===== config.mk =====
export PLATFORM = ihp-sg13g2
export DESIGN_NAME = aes_key_sched_ctrl
export DESIGN_NICKNAME = d
export VERILOG_FILES = /design/src/rtl/aes_key_sched_ctrl.sv
export SDC_FILE = /design/constraint.sdc
export NUM_CORES = 1
export LEC_CHECK = 0
export BUFFER_PORTS_ARGS = -buffer_cell sg13g2_buf_2
export CORE_ASPECT_RATIO = 1.4
export CORE_MARGIN = 25
export CORE_UTILIZATION = 45
export DETAILED_ROUTE_END_ITERATION = 8
export PLACE_DENSITY_LB_ADDON = 0.25
export REMOVE_ABC_BUFFERS = 1
export SLEW_MARGIN = 15
export SYNTH_ARGS = -nofsm -noshare
export SYNTH_HDL_FRONTEND = slang
export SYNTH_SLANG_ARGS = --single-unit

===== constraint.sdc =====
create_clock -name clk -period 4.04 [get_ports clk]
set_input_delay 0.404 -clock clk [delete_from_list [all_inputs] [get_ports clk]]
set_output_delay 0.404 -clock clk [all_outputs]
set_load 0.005 [all_outputs]

===== src/rtl/aes_key_sched_ctrl.sv =====
// Command sequencer in front of a shared-key AES encrypt/decrypt core.
// Jobs carry their own key; a key change drains both core pipelines,
// strobes the new key into the core and waits for the expanded key
// before any further job is issued, so data never sees a key change.
module aes_key_sched_ctrl #(
    parameter int MAX_INFLIGHT = 32,
    parameter int KEY_TIMEOUT  = 64
) (
    input  logic                            clk,
    input  logic                            rst_n,
    input  logic                            cmd_valid,
    output logic                            cmd_ready,
    input  logic                            cmd_op,
    input  logic [127:0]                    cmd_data,
    input  logic [127:0]                    cmd_key,
    input  logic                            key_flush,
    input  logic                            clear_err,
    output logic                            load_new_key,
    output logic [127:0]                    cipher_key,
    input  logic                            key_is_valid,
    output logic                            enc_in_valid,
    output logic                            dec_in_valid,
    output logic [127:0]                    plain_text,
    output logic [127:0]                    cipher_text_in,
    input  logic                            enc_out_valid,
    input  logic                            dec_out_valid,
    output logic [$clog2(MAX_INFLIGHT):0]   inflight,
    output logic                            busy,
    output logic                            key_err,
    output logic                            cnt_err
);

    localparam int CW = $clog2(MAX_INFLIGHT) + 1;
    localparam int TW = (KEY_TIMEOUT > 1) ? $clog2(KEY_TIMEOUT) : 1;

    localparam logic [2:0] ST_RUN      = 3'd0;
    localparam logic [2:0] ST_DRAIN    = 3'd1;
    localparam logic [2:0] ST_LOAD     = 3'd2;
    localparam logic [2:0] ST_WAIT_KEY = 3'd3;
    localparam logic [2:0] ST_ERROR    = 3'd4;

    logic [2:0]    state_r;
    logic [127:0]  cur_key_r;
    logic          key_loaded_r;
    logic [CW-1:0] inflight_r;
    logic [TW-1:0] timer_r;
    logic          key_err_r;
    logic          cnt_err_r;
    logic          load_r;
    logic          enc_iv_r;
    logic          dec_iv_r;
    logic [127:0]  pt_r;
    logic [127:0]  ct_r;

    logic          key_match_s;
    logic          cmd_ready_s;
    logic          issue_hs_s;
    logic          issue_pending_s;
    logic [CW:0]   up_s;
    logic [CW:0]   dn_s;
    logic [CW:0]   diff_s;
    logic [CW-1:0] inflight_nxt_s;
    logic          cnt_uf_s;

    // Acceptance: only in RUN, only for the loaded key, only with pipeline room
    always_comb begin
        key_match_s     = key_loaded_r && (cmd_key == cur_key_r);
        issue_pending_s = enc_iv_r || dec_iv_r;
        if (state_r == ST_RUN) begin
            cmd_ready_s = cmd_valid && key_match_s && (inflight_r < CW'(MAX_INFLIGHT));
        end else begin
            cmd_ready_s = 1'b0;
        end
        issue_hs_s = cmd_valid && cmd_ready_s;
    end

    // Outstanding-op arithmetic: one increment and up to two decrements per cycle, clamped at zero
    always_comb begin
        up_s   = {1'b0, inflight_r} + {{CW{1'b0}}, issue_hs_s};
        dn_s   = {{CW{1'b0}}, enc_out_valid} + {{CW{1'b0}}, dec_out_valid};
        diff_s = up_s - dn_s;
        if (dn_s > up_s) begin
            cnt_uf_s       = 1'b1;
            inflight_nxt_s = {CW{1'b0}};
        end else begin
            cnt_uf_s       = 1'b0;
            inflight_nxt_s = diff_s[CW-1:0];
        end
    end

    // Outstanding-op counter and its sticky underflow flag
    always_ff @(posedge clk or negedge rst_n) begin
        if (!rst_n) begin
            inflight_r <= {CW{1'b0}};
            cnt_err_r  <= 1'b0;
        end else begin
            inflight_r <= inflight_nxt_s;
            if (cnt_uf_s) begin
                cnt_err_r <= 1'b1;
            end else if (clear_err) begin
                cnt_err_r <= 1'b0;
            end
        end
    end

    // Key sequencing FSM: drain, load, wait for expansion, or time out into ERROR
    always_ff @(posedge clk or negedge rst_n) begin
        if (!rst_n) begin
            state_r      <= ST_RUN;
            cur_key_r    <= 128'd0;
            key_loaded_r <= 1'b0;
            timer_r      <= {TW{1'b0}};
            key_err_r    <= 1'b0;
            load_r       <= 1'b0;
        end else begin
            load_r <= 1'b0;
            case (state_r)
                ST_RUN: begin
                    if (key_flush) begin
                        key_loaded_r <= 1'b0;
                    end
                    if (cmd_valid && !key_match_s) begin
                        state_r <= ST_DRAIN;
                    end
                end
                ST_DRAIN: begin
                    if (key_flush) begin
                        key_loaded_r <= 1'b0;
                    end
                    // the last issue strobe is still on its way to the core
                    if ((inflight_r == {CW{1'b0}}) && !issue_pending_s) begin
                        if (cmd_valid) begin
                            cur_key_r <= cmd_key;
                            load_r    <= 1'b1;
                            state_r   <= ST_LOAD;
                        end else begin
                            state_r <= ST_RUN;
                        end
                    end
                end
                ST_LOAD: begin
                    key_loaded_r <= 1'b0;
                    timer_r      <= {TW{1'b0}};
                    state_r      <= ST_WAIT_KEY;
                end
                ST_WAIT_KEY: begin
                    // a flush here is ignored: the load in progress is the fresh key
                    if (key_is_valid) begin
                        key_loaded_r <= 1'b1;
                        state_r      <= ST_RUN;
                    end else if (timer_r == TW'(KEY_TIMEOUT - 1)) begin
                        key_err_r <= 1'b1;
                        state_r   <= ST_ERROR;
                    end else begin
                        timer_r <= timer_r + {{(TW-1){1'b0}}, 1'b1};
                    end
                end
                ST_ERROR: begin
                    if (key_flush) begin
                        key_loaded_r <= 1'b0;
                    end
                    if (clear_err) begin
                        key_err_r    <= 1'b0;
                        key_loaded_r <= 1'b0;
                        state_r      <= ST_RUN;
                    end
                end
                default: begin
                    key_loaded_r <= 1'b0;
                    state_r      <= ST_RUN;
                end
            endcase
        end
    end

    // Issue stage: one-cycle strobe per handshake; the unused data path keeps its value
    always_ff @(posedge clk or negedge rst_n) begin
        if (!rst_n) begin
            enc_iv_r <= 1'b0;
            dec_iv_r <= 1'b0;
            pt_r     <= 128'd0;
            ct_r     <= 128'd0;
        end else begin
            enc_iv_r <= issue_hs_s && !cmd_op;
            dec_iv_r <= issue_hs_s && cmd_op;
            if (issue_hs_s && !cmd_op) begin
                pt_r <= cmd_data;
            end
            if (issue_hs_s && cmd_op) begin
                ct_r <= cmd_data;
            end
        end
    end

    assign cmd_ready      = cmd_ready_s;
    assign load_new_key   = load_r;
    assign cipher_key     = cur_key_r;
    assign enc_in_valid   = enc_iv_r;
    assign dec_in_valid   = dec_iv_r;
    assign plain_text     = pt_r;
    assign cipher_text_in = ct_r;
    assign inflight       = inflight_r;
    assign busy           = (state_r != ST_RUN) || (inflight_r != {CW{1'b0}});
    assign key_err        = key_err_r;
    assign cnt_err        = cnt_err_r;

endmodule


==> results of run 1 <==
[Yosys cell counts]
| master | number | area [um2] |
|---|---|---|
| a22oi_1 | 8 | 86.79 |
| or4_1 | 3 | 43.55 |
| nand2_1 | 29 | 210.5 |
| dfrbpq_1 | 405 | 19840 |
| nand3_1 | 9 | 81.65 |
| a21o_1 | 2 | 25.40 |
| buf_2 | 9 | 81.65 |
| buf_8 | 14 | 330.2 |
| nor2_2 | 2 | 21.77 |
| buf_1 | 19 | 137.9 |
| and3_1 | 3 | 38.10 |
| o21ai_1 | 24 | 217.7 |
| nand3b_1 | 2 | 25.40 |
| a21oi_1 | 11 | 99.79 |
| and4_1 | 7 | 101.6 |
| buf_4 | 1 | 14.52 |
| or3_1 | 2 | 25.40 |
| and2_1 | 7 | 63.50 |
| mux2_1 | 379 | 6877 |
| xnor2_1 | 13 | 188.7 |
| nor2b_1 | 178 | 1615 |
| nor4_1 | 57 | 620.5 |
| nor3_1 | 11 | 99.79 |
| a221oi_1 | 7 | 101.6 |
| nor2_1 | 19 | 137.9 |
| nand2_2 | 3 | 32.66 |
| nor4_2 | 12 | 261.3 |
| nand2b_1 | 26 | 235.9 |
| or2_1 | 3 | 27.22 |
| nand4_1 | 26 | 283.0 |
| inv_1 | 23 | 125.2 |
| buf_16 | 13 | 589.7 |
| xor2_1 | 23 | 333.8 |
[area by class of cell]
class                           count  area [um2]
Timing Repair Buffer              797        6991
Multi-Input combinational cell    866       11860
Sequential cell                   405       19840
Clock buffer                       66        2972
Fill cell                        3631       30610
Inverter                           23       125.2
[critical path, cell delays in order (launching register included)]
cell	delay, ns
dfrbpq_1	0.20
nor2b_1	0.12
nor4_1	0.48
nand4_1	0.41
nor4_2	0.37
and2_1	0.26
nand2_2	0.12
nor2_2	0.19
buf_1	0.21
buf_1	0.17
buf_1	0.25
mux2_1	0.22
[sequential cells by signal, indices dropped and copies added (netlist names), 3 cells and up]
signal,cells
cipher_text_in,128
plain_text,128
inflight,6
timer_r,6
state_r,3
cipher_key,128
[worst paths after layout]
check / depth (start not counted) / to / from / slack (ns)
min in group asynchronous: 2 / cipher_text_in[68] / rst_n / 0.53
worst min register to register: 2 / timer_r[5] / timer_r[5] / 0.29
worst max-delay path: 11 / plain_text[76] / cipher_key[78] / 0.92
max in group asynchronous: 6 / plain_text[118] / rst_n / 2.40
worst min-delay path: 2 / enc_in_valid / cmd_op / 0.27
worst max register to register: 11 / plain_text[76] / cipher_key[78] / 0.92
[cells by family after synthesis]
family / after synthesis / share of synthesized area [%]
flops: 405 / 60.17
simple gates: 399 / 11.90
mux: 379 / 20.85
buf+inv: 79 / 3.879
compound gates: 52 / 1.611
xor+xnor: 36 / 1.585
[routing by layer]
layer / GRT usage, % / part of all wire [%] / up-vias
Metal1: - / - / 6740
Metal2: 22.57 / 42 / 6584
Metal3: 23.00 / 57 / 205
Metal4: 0 / 1.2 / 6
Metal5: 0 / 0.019 / -
[power groups by stage]
| stage | Clock [mW] | Sequential (mW) | Combinational, mW |
|---|---|---|---|
| 2_1_floorplan | 0 | 6.30 | 0.752 |
| 3_3_place_gp | 0 | 6.34 | 1.48 |
| 3_5_place_dp | 0 | 6.36 | 1.49 |
| 4_1_cts | 3.57 | 6.32 | 1.49 |
| 5_1_grt | 3.71 | 6.37 | 1.61 |
| 6_report | 3.56 | 6.33 | 1.49 |
[through the flow]
| step | setup TNS (ns) | utilization [%] | worst slack, ns | hold WS (ns) | power [mW] |
|---|---|---|---|---|---|
| 2_1_floorplan | -151.96 | - | -1.234 | 0.2671 | 7.055 |
| 3_3_place_gp | 0 | 53.61 | 0.6997 | 0.2810 | 7.826 |
| 3_5_place_dp | 0 | 53.61 | 0.6694 | 0.2813 | 7.852 |
| 4_1_cts | 0 | 57.72 | 0.9022 | 0.2270 | 11.39 |
| 5_1_grt | 0 | 57.72 | 0.6736 | 0.2335 | 11.70 |
| 6_report | 0 | 57.72 | 0.9153 | 0.2684 | 11.38 |
==> results.md, run 1 <==
- Clock Path Buffers: 3
- Die Y-Extent: approximately 370 um
- Crit path kind: reg2reg
- Largest net degree at the start of global routing: 9
- CTS tree: built
- Post-layout minimum cycle time: ~3.1 ns
- Hold/Removal Path Class: in2reg
- Crit-path max FO: 8
- Critical path required time: 4.20 ns
- Syn Std Cell Area: between 30000 and 40000 um2
- Outcome: finished, final reports clean
- Clk pwr share: 31.3%
- Area delta synth->final: 26.71%
- Worst Tran Pin Value: ~0.56 ns
- MaxCap Viol Count: 0
- Final HPWL DP: 79680 um
- Switching portion of total power: 19.48%
- CP arrival: 3.29 ns
- Row count: 84
- Root Buffer: buf_16
- IO Count: 662
- Layout Cells excl Fill: 2157
- DRC errors left: 0
- Initial DRC count: 785
- Die W: ~280 um
- Worst slew margin: 77.73%
- Placed cells: 2091
- Vias in the first global route: 14800
- Clock transition at path regs: 0.02 ns
- Commonest non-fill, non-tap cell in the layout: buf_2
- Share of cells above drive strength 1: 34.68%
- Clock latency on the worst-skew pair: 0.29 ns
- Final wirelength: between 90000 and 100000 um
- Setup bufs post-CTS: 0
- Part of the power in registers: 55.6%
- Tap cells: 0
- First-pass GRT wire length: 129000 um
- Sequential cell area fraction in the yosys report: 60.17%
- Initial Util: 45.55%
- Placeable core area: 72390 um2
- Die area: 103200 um2
- Vias: 13540
- CP endpoint kind: flop
- WL/cell: 43.79 um
- Max-fanout violation count: 0
- Metal3 Wirelength: roughly 54000 um
- Most frequent cells in the layout: buf_2, dfrbpq_1, mux2_1
- P_sw: between 2 and 2.5 mW
- Cells after Synth: 1350
- Logic pwr share: a little over an eighth
- Metal4 routed WL: 1173 um
- Worst Setup Start Kind: flop
- All-Layer GR Usage: 11.45%
- # hold bufs at CTS: 0
- Final Max Tran Viols: 0
- Drt pass-1 iters: 6
- Clock Sink Count: 405
- Final net count: 2418
- Leakage power: 2239 nW
- TritonCTS buffer count: 60
- Internal Pwr Total: 9.162 mW
- Post-DRT Antenna Nets: 0
- Max Fclk: 320.0 MHz
- Unrepaired setup endpoints after global routing: false
- H-tree levels: 3
- Routability Congestion: between 0.6 and 0.7
- Initial antenna violation count: 0
- Post-synthesis area per instance: 24.43 um2
- ANT cells: 0
- Final Hold Vio Count: 0
- Power Dens Cells: 272.4 nW/um2
- Setup violators final: 0
- Library cells used by synthesis: 33
- Post-route cell area: 41780 um2
- Post-CTS resize count: 0
- Buffers added on ports: 661
- Worst vdd ir: 4.895 mV
- Wl on Metal2: 39580 um
- Synth warn: 1
- Worst Skew: 0.009672 ns
- Yosys reg bits: 405
- Placed cell areas: 38810 um2
- Total gr overflow: 0
- Final period util: 77.35%
- DR vias/cell: approximately 6.3
Note: power is estimated with default switching activity, not from simulation.
==> run 2: changes to the inputs <==
==> constraint.sdc (replaced) <==
create_clock -name clk -period 2.8 [get_ports clk]
set_input_delay 0.28 -clock clk [delete_from_list [all_inputs] [get_ports clk]]
set_output_delay 0.28 -clock clk [all_outputs]
set_load 0.005 [all_outputs]
==> results.md, run 2 (synthesized netlist as in run 1, its figures left out) <==
- Final period util: 90.61%
- Clock transition at path regs: about 0.03 ns
- Most frequent cells in the layout: buf_2, dfrbpq_1, mux2_1
- WHS: 0.1525 ns
- GRT Metal3 Usage: 23.43%
- Vias: 13630
- Final setup TNS: 0 ns
- Clock Sink Count: 405
- TritonCTS buffer count: 60
- Commonest non-fill, non-tap cell in the layout: buf_2
- Setup bufs post-CTS: 0
- Drt pass-1 iters: 5
- Crit path kind: reg2out
- Largest net degree at the start of global routing: 9
- CP endpoint kind: output pin
- Post-route cell area: 42270 um2
- Power Dens Cells: 388.3 nW/um2
- P_sw: between 3 and 4 mW
- Share of cells above drive strength 1: a little over a third
- DRC errors left: 0
- Post-layout minimum cycle time: 2.537 ns
- Final setup margin: between 0.2 and 0.3 ns
- Metal4 routed WL: 1009 um
- ANT cells: 0
- Total power: 16.41 mW
- Row count: 84
- Clock Path Buffers: 3
- MaxCap Viol Count: 0
- Clk pwr share: 31.3%
- Total gr overflow: 0
- Max-fanout violation count: 0
- Worst slew margin: 77.36%
- Final Max Tran Viols: 0
- # hold bufs at CTS: 0
- Area delta synth->final: 28.20%
- Metal3 Wirelength: approximately 54000 um
- Initial Util: 45.55%
- First-pass GRT wire length: 129200 um
- GRT Max-Usage Layer: Metal3
- Worst Tran Pin Value: around 0.57 ns
- Clock latency on the worst-skew pair: ~0.29 ns
- H-tree levels: 3
- Final Core Density: 58.39%
- Final wirelength: 94510 um
- Layout Cells excl Fill: 2174
- Setup violators final: 0
- Leakage power: 2229 nW
- All-Layer GR Usage: 11.47%
- Buffers added on ports: 661
- Wl on Metal2: 39190 um
- DR vias/cell: 6.270
- Tap cells: 0
- CTS tree: built
- Final Hold Vio Count: 0
- Logic pwr share: 13.1%
- IO Count: between 600 and 700
- Hold/Removal Path Class: in2reg
- Placed cell areas: just under 40000 um2
- Unrepaired setup endpoints after global routing: false
- Vias in the first global route: approximately 15000
- Internal Pwr Total: 13.22 mW
- Worst Setup Start Kind: flop
- Critical path required time: about 2.5 ns
- Part of the power in registers: 55.6%
- Final net count: between 2000 and 2500
- Initial antenna violation count: 0
- Crit-path max FO: 7
- Root Buffer: buf_16
- Switching portion of total power: between 10% and 20%
- Die Y-Extent: 370.3 um
- Worst vdd ir: 7.758 mV
- WL/cell: 43.47 um
- Placement Setup Slack: 0.2761 ns
- Outcome: finished, final reports clean
- Placed cells: 2108
- Placeable core area: 72390 um2
- Routability Congestion: between 0.6 and 0.7
- Grt Metal4 use: 0.004125%
- Initial DRC count: 699
- Final HPWL DP: between 80000 and 90000 um
- CP arrival: 2.26 ns
- Post-CTS resize count: 0
- Die area: 103200 um2
- Die W: 278.8 um
- Post-DRT Antenna Nets: 0
- Worst Skew: 0.009544 ns
- Max Fclk: 394.1 MHz
- Metal2 GRT Util: roughly 22%
run 2: changes by cell type in the layout (fill, tap and decap cells not counted), sizes merged:
cell,delta
buf,+17
run 2: worst max-delay path, stage by stage (launching register included):
cell and delay, ns:
dfrbpq_1 0.21, nor2b_1 0.05, nor4_1 0.48, nand4_1 0.20
buf_1 0.12, nor4_2 0.30, and2_1 0.18, buf_1 0.15
and2_1 0.16, buf_2 0.13
run 2: routing by layer:
layer	up-vias	share of wire, %
Metal1	6784	-
Metal5	-	0.043
Metal3	216	57
Metal2	6620	41
Metal4	11	1.1
run 2: worst paths after layout:
check | start | endpoint | slack [ns] | depth (start not counted)
min reg2reg | timer_r[5] | timer_r[5] | 0.29 | 2
max reg2reg | cipher_key[5] | plain_text[60] | 0.43 | 12
min in group asynchronous | rst_n | plain_text[37] | 0.40 | 2
min | cmd_op | enc_in_valid | 0.15 | 2
max | cipher_key[5] | cmd_ready | 0.26 | 9
max in group asynchronous | rst_n | plain_text[57] | 1.55 | 5
run 2: power groups by stage:
stage / Sequential, mW / Combinational (mW) / Clock [mW]
finish: 9.13 / 2.15 / 5.14
global route: 9.19 / 2.32 / 5.37
CTS: 9.12 / 2.15 / 5.16
detailed placement: 9.18 / 2.15 / 0
global placement: 9.15 / 2.12 / 0
floorplan: 9.09 / 1.09 / 0
run 2: area by class of cell:
cell class                 instances  area (um2)
fill                            3571       30120
sequential                       405       19840
multi-input combinational        866       11860
timing repair buffer             814        7481
clock buffer                      66        2972
inverter                          23       125.2
==> run 3: changes to the inputs <==
--- a/config.mk
+++ b/config.mk
@@ -6,7 +6,7 @@
 export NUM_CORES = 1
 export LEC_CHECK = 0
 export BUFFER_PORTS_ARGS = -buffer_cell sg13g2_buf_2
-export CORE_ASPECT_RATIO = 1.4
+export CORE_ASPECT_RATIO = 0.8
 export CORE_MARGIN = 25
 export CORE_UTILIZATION = 45
 export DETAILED_ROUTE_END_ITERATION = 8
==> results.md, run 3 (synthesized netlist as in run 1, its figures left out) <==
- Metal3 Wirelength: 44200 um
- Final Core Density: between 50% and 60%
- Initial antenna violation count: 0
- Final setup TNS: 0 ns
- Die Y-Extent: 292.1 um
- WHS: about 0.17 ns
- Total gr overflow: 0
- Row count: 63
- Placeable core area: 71900 um2
- Worst path max stage delay: between 0.4 and 0.5 ns
- Initial DRC count: 879
- Vias in the first global route: between 10000 and 15000
- Largest net degree at the start of global routing: 9
- Worst Setup Start Kind: flop
- Seq. cell area: 19840 um2
- Clock latency on the worst-skew pair: 0.28 ns
- First-pass GRT wire length: 130400 um
- Worst slew margin: 74.89%
- Wl on Metal2: 50150 um
- Logic pwr share: 13.2%
- Power Dens Cells: 390.1 nW/um2
- Critical path required time: approximately 3 ns
- Critical Path Most Common Cell: buf_8
- CP Capture Point: plain_text[28]
- P_sw: 3.214 mW
- Root Buffer: buf_16
- Part of the power in registers: a little under three fifths
- Final HPWL DP: just over 80000 um
- Routability Congestion: approximately 0.62
- Die area: 103000 um2
- Placed cell areas: 39180 um2
- All-Layer GR Usage: between 10 and 15%
- Clk pwr share: between 30% and 40%
- Hold Path Stages: 2
- Unrepaired setup endpoints after global routing: false
- Vias: 13710
- CP bufs+invs: 3
- Post-DRT Antenna Nets: 0
- Final period util: between 90% and 100%
- Metal4 routed WL: roughly 1700 um
- Max Fclk: 395.6 MHz
- Area occupied by multi-input gates: 11860 um2
- R2R Path Start: cipher_key[103]
- # hold bufs at CTS: 0
- CP endpoint kind: flop
- DR vias/cell: between 6 and 7
- Clock transition at path regs: 0.03 ns
- Worst Skew: 0.009976 ns
- Crit-path max FO: 8
- Final Max Tran Viols: 0
- Commonest non-fill, non-tap cell in the layout: buf_2
- Critical path's slowest cell: nor4_1
- FF-to-FF End: plain_text[28]
- DRC errors left: 0
- H-tree levels: 3
- Critical Path, Cell by Cell: nor2b_1, nor4_1, nand4_1, nor4_2, and2_1, nand2_2, nor2_2, buf_8, buf_8, buf_1, mux2_1
- Max-fanout violation count: 0
- Most frequent cells in the layout: buf_2, dfrbpq_1, mux2_1
- Crit path kind: reg2reg
- Buffers added on ports: 661
- Post-route cell area: 42150 um2
- # fillers: 3558
- R2r worst-path depth: 11
- Setup bufs post-CTS: 0
- Leakage power: approximately 2200 nW
- Internal Pwr Total: 13.23 mW
- WP depth: 11
- Drt pass-1 iters: 5
- Clock Sink Count: about 410
- CTS tree: built
- Final wirelength: 96190 um
- Final Hold Vio Count: 0
- Clock Path Buffers: 3
- Die W: 352.7 um
- Switching portion of total power: 19.55%
- Critical Path Source: cipher_key[103]
- Share of cells above drive strength 1: 36.12%
- CP arrival: 2.68 ns
- Final net count: 2437
- Area delta synth->final: 27.82%
- Setup violators final: 0
- Post-CTS resize count: 0
- Top delay family on crit path: simple AND/OR/NAND/NOR gates
- WL/cell: 44.20 um
- TritonCTS buffer count: 60
- MaxCap Viol Count: 0
- Worst Tran Pin Value: around 0.63 ns
- ANT cells: 0
- Outcome: finished, final reports clean
- Reg2reg setup slack: 0.27 ns
- Post-layout minimum cycle time: between 2 and 3 ns
- Initial Util: 45.86%
- Tap cells: 0
- IO Count: 662
- Worst vdd ir: 6.386 mV
- Hold/Removal Path Class: in2reg
-- run 3: cell count changes in the layout (fill, tap and decap cells not counted) --
| cell | change |
|---|---|
| buf_2 | +12 |
| buf_4 | -8 |
| buf_1 | +3 |
| buf_8 | -4 |
| buf_16 | -1 |
-- run 3: how the worst min path moves through the flow --
stage            startpoint              end  slack [ns]
6_report             cmd_op     enc_in_valid        0.17
5_1_grt        cmd_key[106]  cipher_key[106]        0.12
4_1_cts        cmd_key[106]  cipher_key[106]        0.12
3_5_place_dp     timer_r[4]       timer_r[4]        0.29
3_3_place_gp     timer_r[5]       timer_r[5]        0.28
2_1_floorplan    timer_r[5]       timer_r[5]        0.27
-- run 3: cell type report --
| class | instances | share of cell area, % |
|---|---|---|
| clock buffers | 66 | 7.051 |
| multi-input cells | 866 | 28.13 |
| inverters | 23 | 0.2970 |
| flip-flops and latches | 405 | 47.07 |
| repair buffers | 816 | 17.45 |
-- run 3: routing by layer --
metal / part of all wire, % / GRT usage, %
Metal2: 52 / 27.61
Metal3: 46 / 19.28
Metal4: 1.8 / 0.1846
Metal5: 0.10 / 0.04330
-- run 3: power by group through the flow --
stage	registers, mW	logic [mW]	clock network [mW]
final	9.12	2.17	5.14
after floorplan	9.09	1.09	0
after CTS	9.12	2.18	5.15
after global placement	9.16	2.15	0
after detailed placement	9.18	2.17	0
after global routing	9.19	2.35	5.35
-- run 3: stage by stage --
| stage | power (mW) | setup WS [ns] | std cells |
|---|---|---|---|
| 4_1_cts | 16.44 | 0.2807 | 2176 |
| 6_report | 16.44 | 0.2725 | 2176 |
| 2_1_floorplan | 10.18 | -2.474 | 1294 |
| 5_1_grt | 16.88 | 0.1347 | 2176 |
| 3_5_place_dp | 11.35 | 0.1849 | 2110 |
| 3_3_place_gp | 11.30 | 0.2228 | 2110 |
